### src/rtl/output_stationary_pkg.sv
// Shared constants for the output-stationary arbiter and its accumulation buffer:
// FSM state encodings, burst width and default sizing.
package output_stationary_pkg;

    localparam int NUM_CORES_DEF = 4;
    localparam int DATA_W_DEF    = 16;
    localparam int ACC_W_DEF     = 32;
    localparam int DEPTH_DEF     = 64;
    localparam int ADDR_W_DEF    = 6;
    localparam int BURST_W       = 6;

    localparam logic [1:0] IDLE    = 2'd0;
    localparam logic [1:0] ACCUM   = 2'd1;
    localparam logic [1:0] UNLOAD  = 2'd2;
    localparam logic [1:0] RELEASE = 2'd3;

endpackage

### src/rtl/output_accum_buffer_regfile.sv
// DEPTH x ACC_W accumulator storage: one combinational read port,
// one synchronous write port, synchronous clear-all on reset.
module acc_regfile #(
    parameter int DEPTH  = 64,
    parameter int ACC_W  = 32,
    parameter int ADDR_W = 6
) (
    input  logic              clk,
    input  logic              reset,
    input  logic [ADDR_W-1:0] rd_addr_i,
    output logic [ACC_W-1:0]  rd_data_o,
    input  logic              wr_en_i,
    input  logic [ADDR_W-1:0] wr_addr_i,
    input  logic [ACC_W-1:0]  wr_data_i
);

    logic [ACC_W-1:0] mem_q [DEPTH];

    always_ff @(posedge clk) begin
        if (reset) begin
            for (int i = 0; i < DEPTH; i++) begin
                mem_q[i] <= '0;
            end
        end else if (wr_en_i) begin
            mem_q[wr_addr_i] <= wr_data_i;
        end
    end

    assign rd_data_o = mem_q[rd_addr_i];

endmodule

### src/rtl/output_accum_buffer.sv
// Partial-sum buffer behind the output-stationary arbiter: accumulates core
// bursts into acc_regfile, or streams entries out while clearing them.
module output_accum_buffer
    import output_stationary_pkg::*;
#(
    parameter int NUM_CORES = NUM_CORES_DEF,
    parameter int DATA_W    = DATA_W_DEF,
    parameter int ACC_W     = ACC_W_DEF,
    parameter int DEPTH     = DEPTH_DEF,
    parameter int ADDR_W    = ADDR_W_DEF
) (
    input  logic                        clk,
    input  logic                        reset,
    input  logic [NUM_CORES-1:0]        grant,
    input  logic [BURST_W-1:0]          burst,
    input  logic                        add_en,
    input  logic                        unload_en,
    input  logic [ADDR_W-1:0]           start_addr,
    input  logic [NUM_CORES*DATA_W-1:0] core_data,
    input  logic [NUM_CORES-1:0]        core_valid,
    output logic [NUM_CORES-1:0]        core_ready,
    output logic [ACC_W-1:0]            out_data,
    output logic                        out_valid,
    input  logic                        out_ready,
    output logic                        done,
    output logic                        err,
    output logic [1:0]                  dbg_state
);

    localparam int SEL_W = (NUM_CORES > 1) ? $clog2(NUM_CORES) : 1;

    logic [1:0]         state_q, state_d;
    logic [SEL_W-1:0]   sel_q, sel_d;
    logic [BURST_W-1:0] burst_q, burst_d;
    logic [BURST_W-1:0] count_q, count_d;
    logic [ADDR_W-1:0]  ptr_q, ptr_d;
    logic               done_q, done_d;
    logic               err_q, err_d;

    logic [SEL_W-1:0]   grant_idx;
    logic               grant_ok;
    logic [DATA_W-1:0]  data_sel;
    logic [ACC_W-1:0]   data_ext;
    logic               core_beat;
    logic               out_beat;
    logic [ACC_W-1:0]   rd_data;
    logic               wr_en;
    logic [ACC_W-1:0]   wr_data;

    always_comb begin
        grant_idx = '0;
        for (int i = 0; i < NUM_CORES; i++) begin
            if (grant[i]) begin
                grant_idx = SEL_W'(i);
            end
        end
    end

    assign grant_ok = $onehot(grant);

    // Handshakes: a beat moves only in a cycle where valid and ready are both 1;
    // valid never waits on ready, and the producer holds data stable until the beat.
    assign core_ready = (state_q == ACCUM) ? (NUM_CORES'(1) << sel_q) : '0;
    assign core_beat  = |(core_valid & core_ready);
    assign out_valid  = (state_q == UNLOAD);
    assign out_beat   = out_valid & out_ready;
    assign out_data   = out_valid ? rd_data : '0;

    assign data_sel = core_data[sel_q*DATA_W +: DATA_W];
    assign data_ext = {{(ACC_W-DATA_W){data_sel[DATA_W-1]}}, data_sel};

    always_comb begin
        state_d = state_q;
        sel_d   = sel_q;
        burst_d = burst_q;
        count_d = count_q;
        ptr_d   = ptr_q;
        done_d  = 1'b0;
        err_d   = err_q;
        wr_en   = 1'b0;
        wr_data = '0;
        case (state_q)
            IDLE: begin
                if (grant != '0) begin
                    sel_d   = grant_idx;
                    burst_d = burst;
                    ptr_d   = start_addr;
                    count_d = '0;
                    if (!grant_ok || (add_en == unload_en)) begin
                        err_d   = 1'b1;
                        state_d = RELEASE;
                    end else if (burst == '0) begin
                        done_d  = 1'b1;
                        state_d = RELEASE;
                    end else if (add_en) begin
                        state_d = ACCUM;
                    end else begin
                        state_d = UNLOAD;
                    end
                end
            end
            ACCUM: begin
                if (core_beat) begin
                    wr_en   = 1'b1;
                    wr_data = rd_data + data_ext;
                    ptr_d   = ptr_q + 1'b1;
                    count_d = count_q + 1'b1;
                    if (count_d == burst_q) begin
                        done_d  = 1'b1;
                        state_d = RELEASE;
                    end
                end
            end
            UNLOAD: begin
                if (out_beat) begin
                    wr_en   = 1'b1;
                    ptr_d   = ptr_q + 1'b1;
                    count_d = count_q + 1'b1;
                    if (count_d == burst_q) begin
                        done_d  = 1'b1;
                        state_d = RELEASE;
                    end
                end
            end
            RELEASE: begin
                // A grant still held from the finished transaction must not retrigger.
                if (grant == '0) begin
                    state_d = IDLE;
                end
            end
            default: state_d = IDLE;
        endcase
    end

    always_ff @(posedge clk) begin
        if (reset) begin
            state_q <= IDLE;
            sel_q   <= '0;
            burst_q <= '0;
            count_q <= '0;
            ptr_q   <= '0;
            done_q  <= 1'b0;
            err_q   <= 1'b0;
        end else begin
            state_q <= state_d;
            sel_q   <= sel_d;
            burst_q <= burst_d;
            count_q <= count_d;
            ptr_q   <= ptr_d;
            done_q  <= done_d;
            err_q   <= err_d;
        end
    end

    acc_regfile #(
        .DEPTH  (DEPTH),
        .ACC_W  (ACC_W),
        .ADDR_W (ADDR_W)
    ) u_regfile (
        .clk       (clk),
        .reset     (reset),
        .rd_addr_i (ptr_q),
        .rd_data_o (rd_data),
        .wr_en_i   (wr_en),
        .wr_addr_i (ptr_q),
        .wr_data_i (wr_data)
    );

    assign done      = done_q;
    assign err       = err_q;
    assign dbg_state = state_q;

endmodule
### config.mk
export PLATFORM = ihp-sg13g2
export DESIGN_NAME = output_accum_buffer
export DESIGN_NICKNAME = d
export VERILOG_FILES = /design/src/rtl/output_stationary_pkg.sv /design/src/rtl/output_accum_buffer_regfile.sv /design/src/rtl/output_accum_buffer.sv
export SDC_FILE = /design/constraint.sdc
export NUM_CORES = 2
export LEC_CHECK = 0
export BUFFER_PORTS_ARGS = -buffer_cell sg13g2_buf_2
export CORE_MARGIN = 24
export CORE_UTILIZATION = 28
export DETAILED_ROUTE_END_ITERATION = 7
export GPL_ROUTABILITY_DRIVEN = 1
export PLACE_DENSITY = 0.48
export RECOVER_POWER = 50
export SLEW_MARGIN = 20
export SYNTH_ARGS = -nofsm -noshare
export SYNTH_HDL_FRONTEND = slang
export SYNTH_HIERARCHICAL = 1
export SYNTH_SLANG_ARGS = --single-unit
export TNS_END_PERCENT = 5
### constraint.sdc
create_clock -name clk -period 4.36 [get_ports clk]
set_clock_uncertainty 0.05 [all_clocks]
set_input_delay 0.872 -clock clk [delete_from_list [all_inputs] [get_ports clk]]
set_output_delay 0.872 -clock clk [all_outputs]
set_load 0.005 [all_outputs]
==> results.json <==
{
  "status": "finished with violations",
  "violations": "fanout limit",
  "leakage_nw": 31400,
  "vias_per_cell": 5.80,
  "synthCells": 11100,
  "first_global_vias": 85500,
  "drt-wirelength-per-cell_um": 35.6,
  "path_delay_family": "compound AO/OA/AOI/OAI gates",
  "drt_iter0_drc": 4092,
  "clk_latency_ns": 0.46,
  "synthDistinctLibCells": 36,
  "htree_levels": 6,
  "maxCapViolCount": 0,
  "fin_nets": 14500,
  "synth-seq-cells": 2072,
  "synth_mux_area_frac": 0.112,
  "drv_slew": 0,
  "cp.required_ns": 4.63,
  "grt_overflow": 0,
  "drt_wl_total_mm": 515,
  "grtUsageTotal": 0.0783,
  "path_class": "reg -> reg",
  "die_x_um": 901,
  "path_cells": "buf_16, buf_4, buf_2, buf_1, buf_2, o21ai_1, a221oi_1, a21o_1, buf_8, nand3_1, nand4_1, a221oi_1, or4_1, a221oi_1, or3_1, buf_8, buf_1, mux2_1, mux2_2, buf_8, buf_8, nand2_1, o21ai_1",
  "die_y_um": 901,
  "hold_buffers": 0,
  "cpPeakStageDelay_ns": 0.71,
  "drv_fanout": 1,
  "total_power_mw": 57.8,
  "fin_crit_sh": 0.983,
  "area_growth_pct": 17.4,
  "clk_pin_slew_worst_paths_ns": 0.03,
  "synth_compound_area_frac": 0.110,
  "core.rowCount": 224,
  "worst-path-buf-inv": 10,
  "maxSlewHeadroom": 0.641,
  "port_buffers": 129,
  "synth_comb_area_leader": "simple AND/OR/NAND/NOR gates",
  "grt_pass1_wl_mm": 721,
  "start_util": 0.282,
  "final-hold-violation-count": 0,
  "clock-sinks": 2072,
  "ff2ff_path_depth": 23,
  "synth_top_area_frac": 0.499,
  "worstSetupStartpoint": "ptr_q[3]",
  "tightestPinTransition_ns": 0.900,
  "yosysWarnings": 4,
  "cts_buffers": 333,
  "wl_metal3_mm": 241,
  "vdd_drop_max_mv": 18.8,
  "final.setup.tns_ns": 0,
  "drc": 0,
  "antenna_found_initial": 14,
  "placed_cells": 14100,
  "drtAntennaViolNets": 0,
  "setup_viol": 0,
  "netlist_top_cells_area": "dfrbpq_1, mux4_1, o21ai_1",
  "coreArea_um2": 722000,
  "cp_common_cell": "buf_8",
  "fmax_mhz": 233,
  "place_congestion": 0.455,
  "cts_buffer_depth": 4,
  "holdCritPathClass": "reg -> reg",
  "crit_path_top_delay_cell": "a221oi_1",
  "setup_ws_ns": 0.0731,
  "worstPathMaxFanout": 8,
  "io_pins": 130,
  "critPathLaunchType": "register",
  "cp.depth": 23,
  "drt-metal2-wl_mm": 262,
  "taps": 0,
  "synth_xor_area_frac": 0.00250,
  "mostFrequentLayoutCells": "o21ai_1, nand2b_1, tiehi, dfrbpq_1, nand2_1",
  "final_cells": 14500,
  "reg2reg_to": "u_regfile/mem_q[7][20]",
  "crit_arrival_ns": 4.55,
  "syn_avg_cell_area_um2": 18.3,
  "vias": 84000,
  "grt_max_degree": 9,
  "power.density_nw_per_um2": 242,
  "cts_tree": "built",
  "finalCriticalPeriod_ns": 4.29,
  "r2r_slack_ns": 0.07,
  "endpoint": "u_regfile/mem_q[7][20]",
  "yosysSeqAreaShare": 0.499,
  "yosys.area_share.simple": 0.192,
  "cp-end-kind": "register",
  "dieArea_um2": 811000,
  "dp_hpwl_mm": 396,
  "syn_area_um2": 204000,
  "dr_wl_metal4_mm": 11.9,
  "pre_cts_ws_ns": -0.405,
  "ctsRootBufferMaster": "buf_16",
  "drive_gt1_frac": 0.0865,
  "final_common_cell": "o21ai_1",
  "yosysTopAreaCell": "dfrbpq_1",
  "rsz0062_at_grt": "yes",
  "r2r_start": "ptr_q[3]",
  "firstDrtPassIters": 5
}
[power by group]
| group | total, mW | internal (mW) | switching (mW) |
|---|---|---|---|
| logic | 13.4 | 6.86 | 6.55 |
| registers | 25.9 | 25.9 | 0.0673 |
| clock network | 18.4 | 12.1 | 6.34 |
| total | 57.8 | 44.8 | 13.0 |
[cell type report]
cell class | instances | area [um2]
inverters | 23 | 125
diodes | 5 | 27.2
tie cells | 2072 | 15000
fillers | 46400 | 483000
multi-input cells | 7792 | 84600
flip-flops and latches | 2072 | 102000
clock inverters | 1 | 7.26
repair buffers | 2152 | 21200
clock buffers | 362 | 16400
[Yosys cell counts]
| cell | n |
|---|---|
| a21o_1 | 16 |
| a21oi_1 | 97 |
| a221oi_1 | 29 |
| a22oi_1 | 79 |
| and2_1 | 47 |
| and3_1 | 9 |
| and4_1 | 4 |
| buf_1 | 510 |
| buf_16 | 17 |
| buf_2 | 100 |
| buf_4 | 189 |
| buf_8 | 391 |
| dfrbpq_1 | 2072 |
| inv_1 | 23 |
| mux2_1 | 82 |
| mux4_1 | 557 |
| nand2_1 | 2080 |
| nand2_2 | 61 |
| nand2b_1 | 2140 |
| nand3_1 | 43 |
| nand3b_1 | 5 |
| nand4_1 | 5 |
| nor2_1 | 108 |
| nor2_2 | 66 |
| nor2b_1 | 71 |
| nor2b_2 | 2 |
| nor3_1 | 36 |
| nor4_1 | 4 |
| nor4_2 | 1 |
| o21ai_1 | 2202 |
| or2_1 | 6 |
| or3_1 | 4 |
| or4_1 | 3 |
| tiehi | 2 |
| xnor2_1 | 28 |
| xor2_1 | 7 |
[per-layer routing]
layer   part of all wire  vias up  global-route usage
Metal1                 -    44300                   -
Metal2              0.51    38500               0.179
Metal3              0.47     1165               0.136
Metal4             0.023       16             0.00142
Metal5           0.00070        -            0.000139
[flip-flops by register name, summed over array words and instances (netlist names)]
| name | cells |
|---|---|
| u_regfile/mem_q | 2048 |
| burst_q | 6 |
| count_q | 6 |
| ptr_q | 6 |
| dbg_state | 2 |
| sel_q | 2 |
| done | 1 |
| err | 1 |
[worst min-delay path, stage by stage (launching register included)]
cell and delay [ns]:
dfrbpq_1 0.17, a21oi_1 0.04, nor2_1 0.03
[logic make-up (layout without fill, tap and decap cells)]
| group | after synthesis | in the layout |
|---|---|---|
| simple gates | 4695 | 4695 |
| compound gates | 2423 | 2423 |
| flops | 2072 | 2072 |
| buf+inv | 1230 | 2538 |
| mux | 639 | 639 |
| xor+xnor | 35 | 35 |
| other cells | 2 | 2077 |
[timing repair]
action	in CTS	in global routing
endpoints found under the setup margin	1176	1088
endpoints found under the hold margin	0	0
setup buffers	3	21
pin swaps	12	18
gates cloned	0	0
gates resized for setup	43	106
[worst min path at each step]
stage | slack (ns) | end | depth (start not counted) | from
after detailed placement | 0.24 | err | 2 | err
after CTS | 0.24 | err | 2 | err
after global placement | 0.23 | err | 2 | err
final | 0.23 | err | 2 | err
after floorplan | 0.22 | err | 2 | err
after global routing | 0.25 | err | 2 | err
[through the flow]
stage | hold slack (ns) | util | instance area (um2)
final | 0.235 | 0.331 | 239000
after global routing | 0.249 | 0.331 | 239000
after CTS | 0.244 | 0.330 | 238000
after detailed placement | 0.236 | 0.307 | 222000
after global placement | 0.226 | 0.307 | 222000
after floorplan | 0.219 | - | 219000
No activity file was read; power rests on OpenSTA's default activity.
